## config.mk

```make
export PLATFORM = ihp-sg13g2
export DESIGN_NAME = plic_priority_index_pipe
export DESIGN_NICKNAME = d
export VERILOG_FILES = /design/src/rtl/plic_priority_index_pipe.sv
export SDC_FILE = /design/constraint.sdc
export NUM_CORES = 1
export LEC_CHECK = 0
export BUFFER_PORTS_ARGS = -buffer_cell sg13g2_buf_1
export CAP_MARGIN = 20
export CORE_AREA = 20 20 262 265
export CTS_CLUSTER_DIAMETER = 80
export CTS_CLUSTER_SIZE = 5
export DETAILED_ROUTE_END_ITERATION = 10
export DIE_AREA = 0 0 282 285
export PLACE_DENSITY = 0.81
export SLEW_MARGIN = 20
export SYNTH_ARGS = -nofsm -noshare
export SYNTH_HDL_FRONTEND = slang
export SYNTH_SLANG_ARGS = --single-unit
```

## constraint.sdc

```tcl
create_clock -name clk_i -period 3.7 [get_ports clk_i]
set_input_delay 0.74 -clock clk_i [delete_from_list [all_inputs] [get_ports clk_i]]
set_output_delay 0.74 -clock clk_i [all_outputs]
set_load 0.01 [all_outputs]
```

## src/rtl/plic_priority_index_pipe.sv

```systemverilog
// Pipelined PLIC priority-index search with a per-sample threshold compare.
// Define PLIC_PRIORITY_INDEX_LOCK_EN to add per-source claim/complete locking.
module plic_priority_index_pipe #(
  parameter int SOURCES       = 64,
  parameter int PRIORITIES    = 7,
  parameter int REG_LEVELS    = 2,
  parameter int SOURCES_BITS  = $clog2(SOURCES + 1),
  parameter int PRIORITY_BITS = $clog2(PRIORITIES)
) (
  input  logic                                    clk_i,
  input  logic                                    rst_i,
  input  logic                                    en_i,
  input  logic                                    clear_i,
  input  logic                                    valid_i,
  input  logic [SOURCES-1:0]                      pending_i,
  input  logic [SOURCES-1:0]                      ie_i,
  input  logic [SOURCES-1:0][PRIORITY_BITS-1:0]   priority_i,
  input  logic [PRIORITY_BITS-1:0]                threshold_i,
`ifdef PLIC_PRIORITY_INDEX_LOCK_EN
  input  logic                                    claim_i,
  input  logic                                    complete_i,
  input  logic [SOURCES_BITS-1:0]                 complete_id_i,
  output logic [SOURCES-1:0]                      claimed_o,
`endif
  output logic                                    valid_o,
  output logic [SOURCES_BITS-1:0]                 id_o,
  output logic [PRIORITY_BITS-1:0]                priority_o,
  output logic                                    ireq_o
);

  localparam int LEVELS = $clog2(SOURCES);
  localparam int NLEAF  = 1 << LEVELS;
  localparam int NODES  = 2 * NLEAF - 1;
  localparam int NREG   = (LEVELS >= 1 && REG_LEVELS > 0) ? (LEVELS - 1) / REG_LEVELS : 0;
  localparam int RL_DIV = (REG_LEVELS > 0) ? REG_LEVELS : 1;

  // Nodes are stored level by level: leaves first, root last.
  function automatic int lvl_off(input int l);
    return 2 * NLEAF - ((2 * NLEAF) >> l);
  endfunction

  function automatic logic lvl_reg(input int l);
    return (REG_LEVELS > 0) && (l >= 1) && (l <= LEVELS - 1) && ((l % RL_DIV) == 0);
  endfunction

  logic [SOURCES-1:0]       w_eligible;
  logic [PRIORITY_BITS-1:0] w_pri [NODES];
  logic [SOURCES_BITS-1:0]  w_id  [NODES];
  logic [PRIORITY_BITS-1:0] r_pri [NODES];
  logic [SOURCES_BITS-1:0]  r_id  [NODES];
  logic                     w_root_vld;
  logic [PRIORITY_BITS-1:0] w_root_thr;

  logic                     r_vld_o;
  logic [SOURCES_BITS-1:0]  r_id_o;
  logic [PRIORITY_BITS-1:0] r_pri_o;
  logic                     r_ireq_o;

`ifdef PLIC_PRIORITY_INDEX_LOCK_EN
  logic [SOURCES-1:0] r_claimed;

  assign w_eligible = pending_i & ie_i & ~r_claimed;
  assign claimed_o  = r_claimed;

  // Complete takes precedence over a same-cycle claim of the same ID.
  always_ff @(posedge clk_i or posedge rst_i) begin
    if (rst_i) begin
      r_claimed <= '0;
    end else begin
      for (int n = 0; n < SOURCES; n++) begin
        if (complete_i && (complete_id_i == SOURCES_BITS'(n + 1)))
          r_claimed[n] <= 1'b0;
        else if (claim_i && r_vld_o && (r_id_o == SOURCES_BITS'(n + 1)))
          r_claimed[n] <= 1'b1;
      end
    end
  end
`else
  assign w_eligible = pending_i & ie_i;
`endif

  always_comb begin
    int                       lo_idx;
    int                       dst_idx;
    logic [PRIORITY_BITS-1:0] pri_lo;
    logic [PRIORITY_BITS-1:0] pri_hi;
    logic [SOURCES_BITS-1:0]  id_lo;
    logic [SOURCES_BITS-1:0]  id_hi;
    lo_idx  = 0;
    dst_idx = 0;
    pri_lo  = '0;
    pri_hi  = '0;
    id_lo   = '0;
    id_hi   = '0;
    for (int n = 0; n < NODES; n++) begin
      w_pri[n] = '0;
      w_id[n]  = '0;
    end
    // Zero-priority leaves carry ID 0 so an empty search resolves to "none".
    for (int s = 0; s < SOURCES; s++) begin
      if (w_eligible[s] && (priority_i[s] != '0)) begin
        w_pri[s] = priority_i[s];
        w_id[s]  = SOURCES_BITS'(s + 1);
      end
    end
    for (int l = 1; l <= LEVELS; l++) begin
      for (int p = 0; p < (NLEAF >> l); p++) begin
        lo_idx  = lvl_off(l - 1) + 2 * p;
        dst_idx = lvl_off(l) + p;
        pri_lo  = lvl_reg(l - 1) ? r_pri[lo_idx]     : w_pri[lo_idx];
        pri_hi  = lvl_reg(l - 1) ? r_pri[lo_idx + 1] : w_pri[lo_idx + 1];
        id_lo   = lvl_reg(l - 1) ? r_id[lo_idx]      : w_id[lo_idx];
        id_hi   = lvl_reg(l - 1) ? r_id[lo_idx + 1]  : w_id[lo_idx + 1];
        if (pri_hi > pri_lo) begin
          w_pri[dst_idx] = pri_hi;
          w_id[dst_idx]  = id_hi;
        end else begin
          w_pri[dst_idx] = pri_lo;
          w_id[dst_idx]  = id_lo;
        end
      end
    end
  end

  always_ff @(posedge clk_i or posedge rst_i) begin
    if (rst_i) begin
      for (int n = 0; n < NODES; n++) begin
        r_pri[n] <= '0;
        r_id[n]  <= '0;
      end
    end else if (en_i) begin
      for (int l = 1; l < LEVELS; l++) begin
        if (lvl_reg(l)) begin
          for (int p = 0; p < (NLEAF >> l); p++) begin
            r_pri[lvl_off(l) + p] <= w_pri[lvl_off(l) + p];
            r_id[lvl_off(l) + p]  <= w_id[lvl_off(l) + p];
          end
        end
      end
    end
  end

  // Valid and threshold travel alongside the tree registers.
  if (NREG > 0) begin : g_stage
    logic                     r_vld [NREG];
    logic [PRIORITY_BITS-1:0] r_thr [NREG];

    always_ff @(posedge clk_i or posedge rst_i) begin
      if (rst_i) begin
        for (int k = 0; k < NREG; k++) begin
          r_vld[k] <= 1'b0;
          r_thr[k] <= '0;
        end
      end else begin
        if (clear_i) begin
          for (int k = 0; k < NREG; k++) r_vld[k] <= 1'b0;
        end else if (en_i) begin
          r_vld[0] <= valid_i;
          for (int k = 1; k < NREG; k++) r_vld[k] <= r_vld[k - 1];
        end
        if (en_i) begin
          r_thr[0] <= threshold_i;
          for (int k = 1; k < NREG; k++) r_thr[k] <= r_thr[k - 1];
        end
      end
    end

    assign w_root_vld = r_vld[NREG - 1];
    assign w_root_thr = r_thr[NREG - 1];
  end else begin : g_nostage
    assign w_root_vld = valid_i;
    assign w_root_thr = threshold_i;
  end

  always_ff @(posedge clk_i or posedge rst_i) begin
    if (rst_i) begin
      r_vld_o  <= 1'b0;
      r_id_o   <= '0;
      r_pri_o  <= '0;
      r_ireq_o <= 1'b0;
    end else begin
      if (clear_i)
        r_vld_o <= 1'b0;
      else if (en_i)
        r_vld_o <= w_root_vld;
      if (en_i) begin
        r_id_o   <= w_id[NODES - 1];
        r_pri_o  <= w_pri[NODES - 1];
        r_ireq_o <= (w_pri[NODES - 1] > w_root_thr);
      end
    end
  end

  assign valid_o    = r_vld_o;
  assign id_o       = r_id_o;
  assign priority_o = r_pri_o;
  assign ireq_o     = r_ireq_o;

endmodule

```

Yosys cells after proc, flatten, opt, wreduce, memory -nomap -nowiden
Cells that the tools add are included.
{"block": "totals", "regBits": 220, "out_inout_bits": 12, "in_bits": 328, "elab_cells": 500}
{"block": "op_classes", "n_reduce_logical": 129, "n_lt_le_gt_ge": 64, "n_bitwise": 1, "mux": 258}
{"operator": "7-bit 2-to-1 mux", "count": 64}
{"operator": "3-bit 2-to-1 mux", "count": 131}
{"operator": "3-bit > comparator", "count": 64}
{"operator": "6-bit 2-to-1 mux", "count": 32}
{"operator": "3-bit nonzero test", "count": 64}
{"operator": "5-bit 2-to-1 mux", "count": 16}
{"operator": "64-bit AND", "count": 1}
{"operator": "1-bit logical AND", "count": 64}
{"operator": "4-bit 2-to-1 mux", "count": 8}
{"operator": "2-bit 2-to-1 mux", "count": 4}
{"operator": "1-bit 2-to-1 mux", "count": 3}
{"operator": "2-bit nonzero test", "count": 1}

Depth between registers and ports, before layout
Gate-level depths: netlist of the first run.
{"block": "logic_depth", "depth_word": 7, "ltp_mapped": 13, "depth_no_buf": 9}

Worst setup path after synthesis of the first run
OpenSTA, ideal clock, no wires.
{"block": "synth_timing", "path_type": "input -> register", "startpoint": "in priority_i[172] in the netlist's numbering", "endpoint": "reg r_id[112] in the netlist's numbering", "n_path_buf": 3, "path_stages": 12, "t_required_ps": 3578, "t_arrival_ps": 2013, "setup_slack_ps": 1565, "cell_sequence": "buf_4 or2_1 a221oi_1 a21oi_2 and2_1 buf_4 a221oi_1 a21oi_1 and2_1 buf_4 mux2_1 mux2_1"}
{"block": "synth_via", "elab_chain_cells": 7, "elab_cells_between_ends": 8, "classes_between": "order compare (2); mux (4); reduce/logical (2)"}
{"element": "start: declaration", "line_no": "17", "source": "input logic [SOURCES-1:0][PRIORITY_BITS-1:0] priority_i,"}
{"element": "3-bit nonzero test", "line_no": "101", "source": "if (w_eligible[s] && (priority_i[s] != '0)) begin"}
{"element": "1-bit logical AND", "line_no": "101"}
{"element": "3-bit 2-to-1 mux (*)", "line_no": "101"}
{"element": "3-bit > comparator", "line_no": "114", "source": "if (pri_hi > pri_lo) begin"}
{"element": "3-bit 2-to-1 mux", "line_no": "114"}
{"element": "3-bit > comparator", "line_no": "114"}
{"element": "7-bit 2-to-1 mux (*)", "line_no": "114"}
{"element": "end signal: indexed assignment", "line_no": "136", "source": "r_id[lvl_off(l) + p] <= w_id[lvl_off(l) + p];"}
{"element": "end: declaration", "line_no": "50", "source": "logic [SOURCES_BITS-1:0] r_id [NODES];"}
Mark *: on every way between the ends. The rest lies on a longest branch, timed or not.
A chain may end at the register's enable or synchronous reset.

Worst setup path after layout of the first run
{"block": "layout_timing", "startpoint": "in ie_i[54]", "endpoint": "reg r_id[119] in the netlist's numbering"}
{"block": "layout_via", "elab_chain_cells": 7, "elab_cells_between_ends": 9, "classes_between": "order compare (2); mux (5); bitwise (1); reduce/logical (1)"}
{"element": "start: declaration", "line_no": "16", "source": "input logic [SOURCES-1:0] ie_i,"}
{"element": "64-bit AND (*)", "line_no": "79", "source": "assign w_eligible = pending_i & ie_i;"}
{"element": "1-bit logical AND (*)", "line_no": "101"}
{"element": "3-bit 2-to-1 mux", "line_no": "101"}
{"element": "3-bit > comparator", "line_no": "114"}
{"element": "3-bit 2-to-1 mux", "line_no": "114"}
{"element": "3-bit > comparator", "line_no": "114"}
{"element": "7-bit 2-to-1 mux (*)", "line_no": "114"}
Marked as above.

==> summary.md, run 1 <==
| Metric | Value |
|---|---|
| Status | complete, but fails checks |
| Failing checks | max-fanout violations |
| Startpoint types | input pin |
| Starting Density | 52.5% |
| Total gr overflow | 0 |
| Worst rel slew slack | 83.3% |
| Die area | 80400 um^2 |
| Avg Cell Area, Syn | 12.4 um^2 |
| Sequential area share after synthesis | 27.2% |
| Placed Cells incl. Taps | 2620 |
| Nets | 2999 |
| Tap Cells | 0 |
| Register area | 8330 um^2 |
| Gates resized, CTS repair | 0 |
| Share of the synthesized area in the top cell type | 27.2% |
| DR WL/cell | 24.8 um |
| F_max | 467 MHz |
| DRT iter0 DRCs | 1196 |
| Mapped Cells | 2480 |
| Syn Std Cell Area | 30600 um^2 |
| Num rows | 64 |
| Number of I/O pins | 340 |
| DRT Pass-1 Iters | 5 |
| Worst Path Max Fanout | 7 |
| Design Area, Final | 32700 um^2 |
| Vias per Instance | 6.63 |
| Area contributors post-synth | dfrbpq_1, mux2_1, o21ai_1 |
| Layout cell share with drive strength beyond 1 | 3.02% |
| Setup-failing EPs final | 0 |
| Final hold violation count | 0 |
| Die height | 285 um |
| Period minus WS final | 2.14 ns |
| Yosys cell types | 37 |
| DP Worst Slack | 1.24 ns |
| Initial antenna violation count | 0 |
| Clk slew on worst S/H paths | 0.03 ns |
| Wl on Metal2 | 34300 um |
| TritonCTS buffer count | 49 |
| Largest net degree at the start of global routing | 17 |
| Pwr Density | 206 nW/um^2 |
| CP Data Arrival Time | 2.38 ns |
| Filler cells | 3351 |
| Ys Warns | 1 |
| Synth Net Count | 2808 |
| Clk_skew | 0.00597 ns |
| Leakage | 1760 nW |
| WL final | 66500 um |
| # port buffers | 339 |
| Post-route setup slack | 1.56 ns |
| Max VDD drop | 6210 uV |
| Placed cell area | 31200 um^2 |
| GRT Overall Usage | 10.5% |
| Fin cells | 2679 |
| Crit path required time | 3.94 ns |
| Post-DRT Antenna Nets | 0 |
| Clock Root Buffer | buf_8 |
| Final Max Slew Viols | 0 |
| Commonest non-fill, non-tap cell in the layout | buf_1 |
| Post-CTS Setup Repair Bufs | 0 |
| TritonCTS clock tree | built |
| Worst-Skew Late Latency | 0.37 ns |
| Min-Delay Path Class | reg2reg |
| RSZ-0062 raised after global routing | false |
| Most frequent cells in the layout | buf_1, o21ai_1, nand2_1 |
| Metal4 routed WL | 2670 um |
| CTS Sinks | 170 |
| Area delta synth->final | 6.77% |
| Routing usage on Metal2 | 26.4% |
| Metal4 Use GR | 0.146% |
| Post-route DRC | 0 |
| Die X | 282 um |
| Max-fanout violation count | 1 |
| Global-route wire length before repair | 106000 um |
| Critical path endpoint category | register |
| Core ar. | 58400 um^2 |
| Grt Metal3 use | 16.6% |
| Yosys reg bits | 170 |
| Number of global-route vias before repair | 17200 |
| Fin crit share | 57.8% |
| Critical path class | in2reg |
| # hold bufs at CTS | 0 |
| Htree depth | 5 |
| Setup TNS | 0 ns |
| Max Cap Viol | 0 |
| Worst slew pin tran | 0.419 ns |
| Grt peak-use layer | Metal2 |
| Placer congestion estimate | 0.611 |
| Dominant cell type by area after synthesis | dfrbpq_1 |
| Multi-input logic area | 18900 um^2 |
| Dpl hpwl | 55400 um |
| Via count | 17800 |
| Metal3 wire length | 29600 um |
| Diode count | 0 |
| Clock tree buffer depth | 3 |
[worst max-delay path: stages]
cell and delay (ns):
buf_1 0.09, nand3_1 0.20, and2_1 0.15, a221oi_1 0.23, or3_1 0.14, nand3_1 0.21, o21ai_1 0.15, o21ai_1 0.17
or4_1 0.23, a22oi_1 0.08
[path summary, 6_finish.rpt]
check / slack (ns) / depth (start not counted) / from / endpoint
max in group asynchronous: 2.06 / 6 / rst_i / r_pri[92]$_DFFE_PP0P_
min reg2reg: 0.29 / 2 / r_id[169]$_DFFE_PP0P_ / r_id[169]$_DFFE_PP0P_
min: 0.29 / 2 / r_id[169]$_DFFE_PP0P_ / r_id[169]$_DFFE_PP0P_
max reg2reg: 1.67 / 9 / r_pri[70]$_DFFE_PP0P_ / r_id[38]$_DFFE_PP0P_
max: 1.56 / 10 / ie_i[54] / r_id[119]$_DFFE_PP0P_
min in group asynchronous: 0.82 / 3 / rst_i / r_id[189]$_DFFE_PP0P_
[synthesized netlist by cell type]
library cell,count
o21ai_1,239
nand2_1,231
a21oi_1,204
buf_1,180
dfrbpq_1,170
nor2_1,154
inv_1,150
mux2_1,144
nand3_1,140
and2_1,104
nand2b_1,89
nor2b_1,83
nor3_1,78
buf_2,70
a22oi_1,63
a21o_1,62
a221oi_1,58
or2_1,37
buf_4,34
nand4_1,33
and3_1,32
nor4_1,23
or3_1,19
nand3b_1,18
and4_1,17
or4_1,10
a21oi_2,9
buf_8,8
nor4_2,5
nand2b_2,3
nor2_2,3
nor2b_2,3
inv_2,2
nand2_2,2
mux2_2,1
nor3_2,1
or4_2,1
[flip-flops by register name, summed over array words and instances, names as in the netlist]
signal         cells
r_id              90
priority_o         3
ireq_o             1
g_stage.r_vld      1
id_o               7
w_root_thr         3
r_pri             60
valid_o            1
g_stage.r_thr      3
w_root_vld         1
[metal layers]
| metal | vias to the layer above | part of all wire [%] |
|---|---|---|
| Metal1 | 9029 | - |
| Metal2 | 8128 | 52 |
| Metal3 | 613 | 44 |
| Metal4 | 2 | 4.0 |
| Metal5 | - | 0.0060 |
[power breakdown]
group          switching [W]  total [W]  internal (W)
clock               0.000607    0.00190       0.00129
combinational       0.000921    0.00175      0.000827
sequential          0.000176    0.00311       0.00293
total                0.00170    0.00676       0.00505
[kinds of logic (layout without fill, tap and decap cells)]
family                 count (synthesis)  count (layout)  share of synthesized area (%)
buffers and inverters                444             643                           11.3
DFF                                  170             170                           27.2
muxes                                145             145                           8.59
AOI/OAI and AO/OA                    635             635                           21.1
and+or+nand+nor                     1086            1086                           31.9
[layout make-up]
class	instances	share of cell area, %
Clock buffer	49	4.60
Clock inverter	10	0.166
Inverter	152	2.55
Multi-Input combinational cell	1866	57.7
Timing Repair Buffer	432	9.59
Sequential cell	170	25.5
[through the flow]
| stage | utilization [%] | total power (W) | hold slack (ns) |
|---|---|---|---|
| after detailed placement | 53.4 | 0.00485 | 0.285 |
| after global routing | 56.0 | 0.00707 | 0.301 |
| after global placement | 53.4 | 0.00477 | 0.279 |
| final | 56.0 | 0.00676 | 0.291 |
| after CTS | 56.0 | 0.00676 | 0.292 |
| after floorplan | - | 0.00450 | 0.266 |
(Power assumes the default switching activity.)
==> run 2: changes to the inputs <==
Clock period 3.7 ns to 1.95 ns, I/O delays scaled along.
==> run 2 against run 1 <==
- critical path depth is 1 lower
- the flow still finishes with violations (max-fanout violations)
- highest routed layer unchanged
- final area is 0.88% higher
- global-route usage is 0.21 points higher
- largest power group unchanged
- clock skew is 0.010 ns higher
- sequential share of layout area is 0.22 points lower
- non-clock buffer count is 31 higher
- routed wire length is 2.1% higher
- first-iteration DRC count is 5.8% lower
- combinational power is 92% higher
- worst hold slack worse by 0.12 ns
- die area stayed put
- critical path type is now reg2reg
==> summary.md, run 2 (same netlist as run 1, synthesis figures left out) <==
| Metric | Value |
|---|---|
| Critical path endpoint category | register |
| FF-to-FF Start | r_pri[79]$_DFFE_PP0P_ |
| Worst Path Max Fanout | 7 |
| Final Max Slew Viols | 0 |
| Pwr Density | 391 nW/um^2 |
| Reg-to-reg endpoint | r_id[35]$_DFFE_PP0P_ |
| Tap Cells | 0 |
| Failing checks | max-fanout violations |
| DR WL/cell | 25.0 um |
| Sequential share of power | 45.9% |
| Dpl hpwl | 56200 um |
| Die height | 285 um |
| DRT iter0 DRCs | 1127 |
| Hold_ws | 0.171 ns |
| CTS Sinks | 170 |
| Htree depth | 5 |
| Combinational cell fraction of total power | 26.1% |
| Largest net degree at the start of global routing | 17 |
| Initial antenna violation count | 0 |
| WL final | 67900 um |
| Clock tree buffer depth | 3 |
| Worst hold path stage count | 2 |
| Min-Delay Endpoint | valid_o$_DFFE_PP0P_ |
| Final hold violation count | 0 |
| Largest register FFs | 90 |
| Number of global-route vias before repair | 17400 |
| Starting Density | 52.5% |
| Switching power | 0.00328 W |
| Max VDD drop | 13100 uV |
| Leakage | 1750 nW |
| Die X | 282 um |
| Fin crit share | 93.0% |
| Min-Delay Path Class | in2reg |
| Crit path required time | 2.21 ns |
| Num rows | 64 |
| Clock power share | 28.0% |
| DRT Pass-1 Iters | 5 |
| Max Cap Viol | 0 |
| Clock Root Buffer | buf_8 |
| Reg2reg setup slack | 0.14 ns |
| Startpoint of the worst hold path | clear_i |
| Via count | 17800 |
| Clk slew on worst S/H paths | 0.03 ns |
| Switch share | 25.4% |
| Design Area, Final | 33000 um^2 |
| Pint | 0.00961 W |
| Total gr overflow | 0 |
| Placer congestion estimate | 0.611 |
| Startpoint types | register |
| Critical Path Slowest Stage Cell | a21oi_1 |
| RSZ-0062 raised after global routing | false |
| Crit. Startpoint | r_pri[79]$_DFFE_PP0P_ |
| F_max | 552 MHz |
| GRT Overall Usage | 10.7% |
| Global-route wire length before repair | 107000 um |
| Worst path most repeated cell | mux2_1 |
| Area delta synth->final | 7.70% |
| TritonCTS buffer count | 49 |
| Reg2reg path depth | 9 |
| Worst-path cell chain | nor2b_2 > o21ai_1 > a21o_1 > mux2_1 > nand2b_1 > a21o_1 > a21oi_1 > mux2_1 > mux2_1 |
| Most flops, register | r_id |
| Worst rel slew slack | 82.8% |
| Gates resized, CTS repair | 0 |
| Commonest non-fill, non-tap cell in the layout | buf_1 |
| Placed cell area | 31400 um^2 |
| Status | complete, but fails checks |
| # port buffers | 339 |
| Post-DRT Antenna Nets | 0 |
| Core ar. | 58400 um^2 |
| Vias per Instance | 6.58 |
| Post-route DRC | 0 |
| Critical path class | reg2reg |
| Diode count | 0 |
| Setup-failing EPs final | 0 |
| Layout cell share with drive strength beyond 1 | 3.39% |
| Die area | 80400 um^2 |
| Nets | 3030 |
| Worst-Skew Late Latency | 0.38 ns |
| Number of I/O pins | 340 |
| Period minus WS final | 1.81 ns |
| Clk_skew | 0.0162 ns |
| Post-CTS Setup Repair Bufs | 0 |
| Worst slew pin tran | 0.432 ns |
| CP max stage delay | 0.31 ns |
| # hold bufs at CTS | 0 |
| Max-fanout violation count | 1 |
| CP Data Arrival Time | 2.07 ns |
| Most frequent cells in the layout | buf_1, o21ai_1, nand2_1 |
| TritonCTS clock tree | built |
run 2: cell types whose count changed in the layout (fill, tap and decap cells not counted), sizes merged:
cell | previous run | this run
buf | 481 | 512
run 2: final cells by class:
cell class / count / area (um^2)
flip-flops and latches: 170 / 8330
fillers: 3333 / 25400
repair buffers: 463 / 3410
multi-input cells: 1866 / 18900
clock buffers: 49 / 1500
clock inverters: 10 / 54.4
inverters: 152 / 836
run 2: worst max-delay path, delay by kind of cell, from the launching register on:
family	cells	cell delay (ns)
flops	1	0.21
compound gates	4	0.68
simple gates	2	0.29
mux	3	0.53
run 2: power groups by stage:
stage,clock (W),combinational (W),sequential [W]
finish,0.00361,0.00336,0.00592
detailed placement,0,0.00330,0.00595
global placement,0,0.00315,0.00593
floorplan,0,0.00277,0.00577
global route,0.00381,0.00370,0.00597
CTS,0.00364,0.00334,0.00592
run 2: how the worst max path moves through the flow:
stage,cells after the start,end,slack (ns)
3_5_place_dp,10,r_id[183]$_DFFE_PP0P_,-0.07
4_1_cts,9,r_id[28]$_DFFE_PP0P_,0.02
6_report,9,r_id[35]$_DFFE_PP0P_,0.14
2_1_floorplan,12,r_id[112]$_DFFE_PP0P_,0.17
5_1_grt,9,r_id[35]$_DFFE_PP0P_,0.007
3_3_place_gp,10,r_id[183]$_DFFE_PP0P_,0.05
run 2: layer usage:
layer   routed length, um  vias to the layer above  track usage (%)
Metal1                  -                     9120                -
Metal2              34900                     8090             27.2
Metal3              29800                      628             16.7
Metal4               3160                        2            0.162
Metal5                  5                        -                0
run 2: stage by stage:
stage,util (%),setup TNS (ns),cells,setup slack [ns],total power [W]
detailed placement,53.8,-0.145,2651,-0.0703,0.00926
global placement,53.8,0,2651,0.0542,0.00909
finish,56.5,0,2710,0.137,0.0129
CTS,56.5,0,2710,0.0175,0.0129
global route,56.5,0,2710,0.00666,0.0135
floorplan,-,0,2480,0.165,0.00853
==> run 3: changes to the inputs <==
Settings changed: CORE_AREA 20 20 262 265 to 20 20 249 252, DIE_AREA 0 0 282 285 to 0 0 269 272, GPL_ROUTABILITY_DRIVEN from default to 0, PLACE_DENSITY 0.81 to 0.86.
Clock period 1.95 ns to 1.8 ns, I/O delays scaled along.
==> run 3 against run 2 <==
- the run still ends with max-fanout violations unresolved
- routed wire length shrank 0.46%
- final area up 1.9%
- clock power is 8.6% higher
- final cell count is 3.0% higher
- critical path depth unchanged
- critical path type unchanged
- largest power group unchanged
- highest routed layer unchanged
==> summary.md, run 3 (same netlist as run 1, synthesis figures left out) <==
| Metric | Value |
|---|---|
| Final hold violation count | 0 |
| Most flops, register | r_id |
| Area delta synth->final | 9.71% |
| Largest net degree at the start of global routing | 17 |
| TritonCTS buffer count | 49 |
| Via count | 18300 |
| Total gr overflow | 0 |
| Worst Path Max Fanout | 6 |
| Pwr Density | 418 nW/um^2 |
| Worst path most repeated cell | mux2_1 |
| Final Max Slew Viols | 0 |
| Clk slew on worst S/H paths | 0.03 ns |
| Fin crit share | 95.6% |
| Post-route DRC | 0 |
| Period minus WS final | 1.72 ns |
| Die X | 269 um |
| Tap Cells | 0 |
| DR WL/cell | 24.2 um |
| Layout cell share with drive strength beyond 1 | 3.76% |
| Most frequent cells in the layout | buf_1, o21ai_1, nand2_1 |
| Nets | 3112 |
| Num rows | 60 |
| TritonCTS clock tree | built |
| Dpl hpwl | 56100 um |
| CP max stage delay | 0.24 ns |
| Clk_skew | 0.0101 ns |
| Starting Density | 59.1% |
| Htree depth | 5 |
| CP Data Arrival Time | 1.97 ns |
| Largest register FFs | 90 |
| Post-route setup slack | 0.0790 ns |
| Clock Root Buffer | buf_8 |
| Min-Delay Path Class | in2reg |
| Status | complete, but fails checks |
| Number of global-route vias before repair | 17600 |
| Worst rel slew slack | 85.0% |
| Worst-Skew Late Latency | 0.37 ns |
| DP Worst Slack | -0.0757 ns |
| Crit path required time | 2.05 ns |
| Critical path endpoint category | register |
| Max VDD drop | 9000 uV |
| Setup TNS | 0 ns |
| # port buffers | 339 |
| Max-fanout violation count | 1 |
| # hold bufs at CTS | 0 |
| Max Cap Viol | 0 |
| Global-route wire length before repair | 107000 um |
| Commonest non-fill, non-tap cell in the layout | buf_1 |
| F_max | 581 MHz |
| Die area | 73200 um^2 |
| Core ar. | 51800 um^2 |
| Startpoint types | register |
| Number of I/O pins | 340 |
| Hold_ws | 0.142 ns |
| Worst slew pin tran | 0.376 ns |
| DRT Pass-1 Iters | 5 |
| Die height | 272 um |
| Initial antenna violation count | 0 |
| GRT Overall Usage | 11.7% |
| Critical Path Slowest Stage Cell | dfrbpq_1 |
| Critical path class | reg2reg |
| Clock tree buffer depth | 3 |
| DRT iter0 DRCs | 1217 |
| Leakage | 1330 nW |
| Worst-path cell chain | nor2b_1 > o21ai_1 > a22oi_1 > a21oi_1 > mux2_1 > a21oi_1 > nor2b_2 > mux2_1 > mux2_1 |
| WL final | 67600 um |
| Vias per Instance | 6.55 |
| Final Core Density | 64.9% |
| Delay-heaviest family, CP | multiplexers |
| Failing checks | max-fanout violations |
| Diode count | 0 |
| CTS Sinks | 170 |
| CP bufs+invs | 0 |
| Post-DRT Antenna Nets | 0 |
| Setup-failing EPs final | 0 |
-- run 3: final cells by class --
type | instances | area, um^2
multi-input combinational | 1866 | 18900
fill | 2698 | 18200
sequential | 170 | 8330
timing repair buffer | 545 | 4020
clock buffer | 49 | 1500
inverter | 152 | 836
clock inverter | 10 | 54.4
-- run 3: per-layer routing --
| metal | wire length (um) | up-vias | track usage (%) |
|---|---|---|---|
| Metal2 | 35800 | 8301 | 30.6 |
| Metal3 | 28400 | 722 | 17.4 |
| Metal5 | 9 | - | 0 |
| Metal1 | - | 9262 | - |
| Metal4 | 3360 | 2 | 0.202 |
-- run 3: worst register-to-register path, delay by kind of cell, from the launching register on --
kind | cells | stage delay (ns)
multiplexers | 3 | 0.58
AO/OA/AOI/OAI | 4 | 0.48
AND/OR/NAND/NOR | 2 | 0.29
flip-flops | 1 | 0.24
-- run 3: what timing repair did --
item                                    CTS  global route
resized for setup                         1             5
setup buffers                             0             3
endpoints found under the setup margin    1            24
-- run 3: through the flow --
step                      total power, W  area, um^2  std cells
after floorplan                  0.00924       30700       2480
after global placement           0.00986       32000       2730
after detailed placement          0.0100       32000       2730
after CTS                         0.0140       33600       2789
after global routing              0.0146       33600       2792
final                             0.0141       33600       2792
-- run 3: path summary, 6_finish.rpt --
kind	from	to	depth (start not counted)	slack, ns
max	r_pri[48]$_DFFE_PP0P_	r_id[22]$_DFFE_PP0P_	9	0.08
min	clear_i	g_stage.r_vld[1]$_DFFE_PP0P_	2	0.14
max reg2reg	r_pri[48]$_DFFE_PP0P_	r_id[22]$_DFFE_PP0P_	9	0.08
min reg2reg	r_id[170]$_DFFE_PP0P_	r_id[170]$_DFFE_PP0P_	2	0.29
max in group asynchronous	rst_i	r_pri[54]$_DFFE_PP0P_	4	1.01
min in group asynchronous	rst_i	r_pri[13]$_DFFE_PP0P_	2	0.27
-- run 3: report_power, final --
part	internal, W	switching [W]
logic	0.00179	0.00194
registers	0.00603	0.000371
clock network	0.00265	0.00127
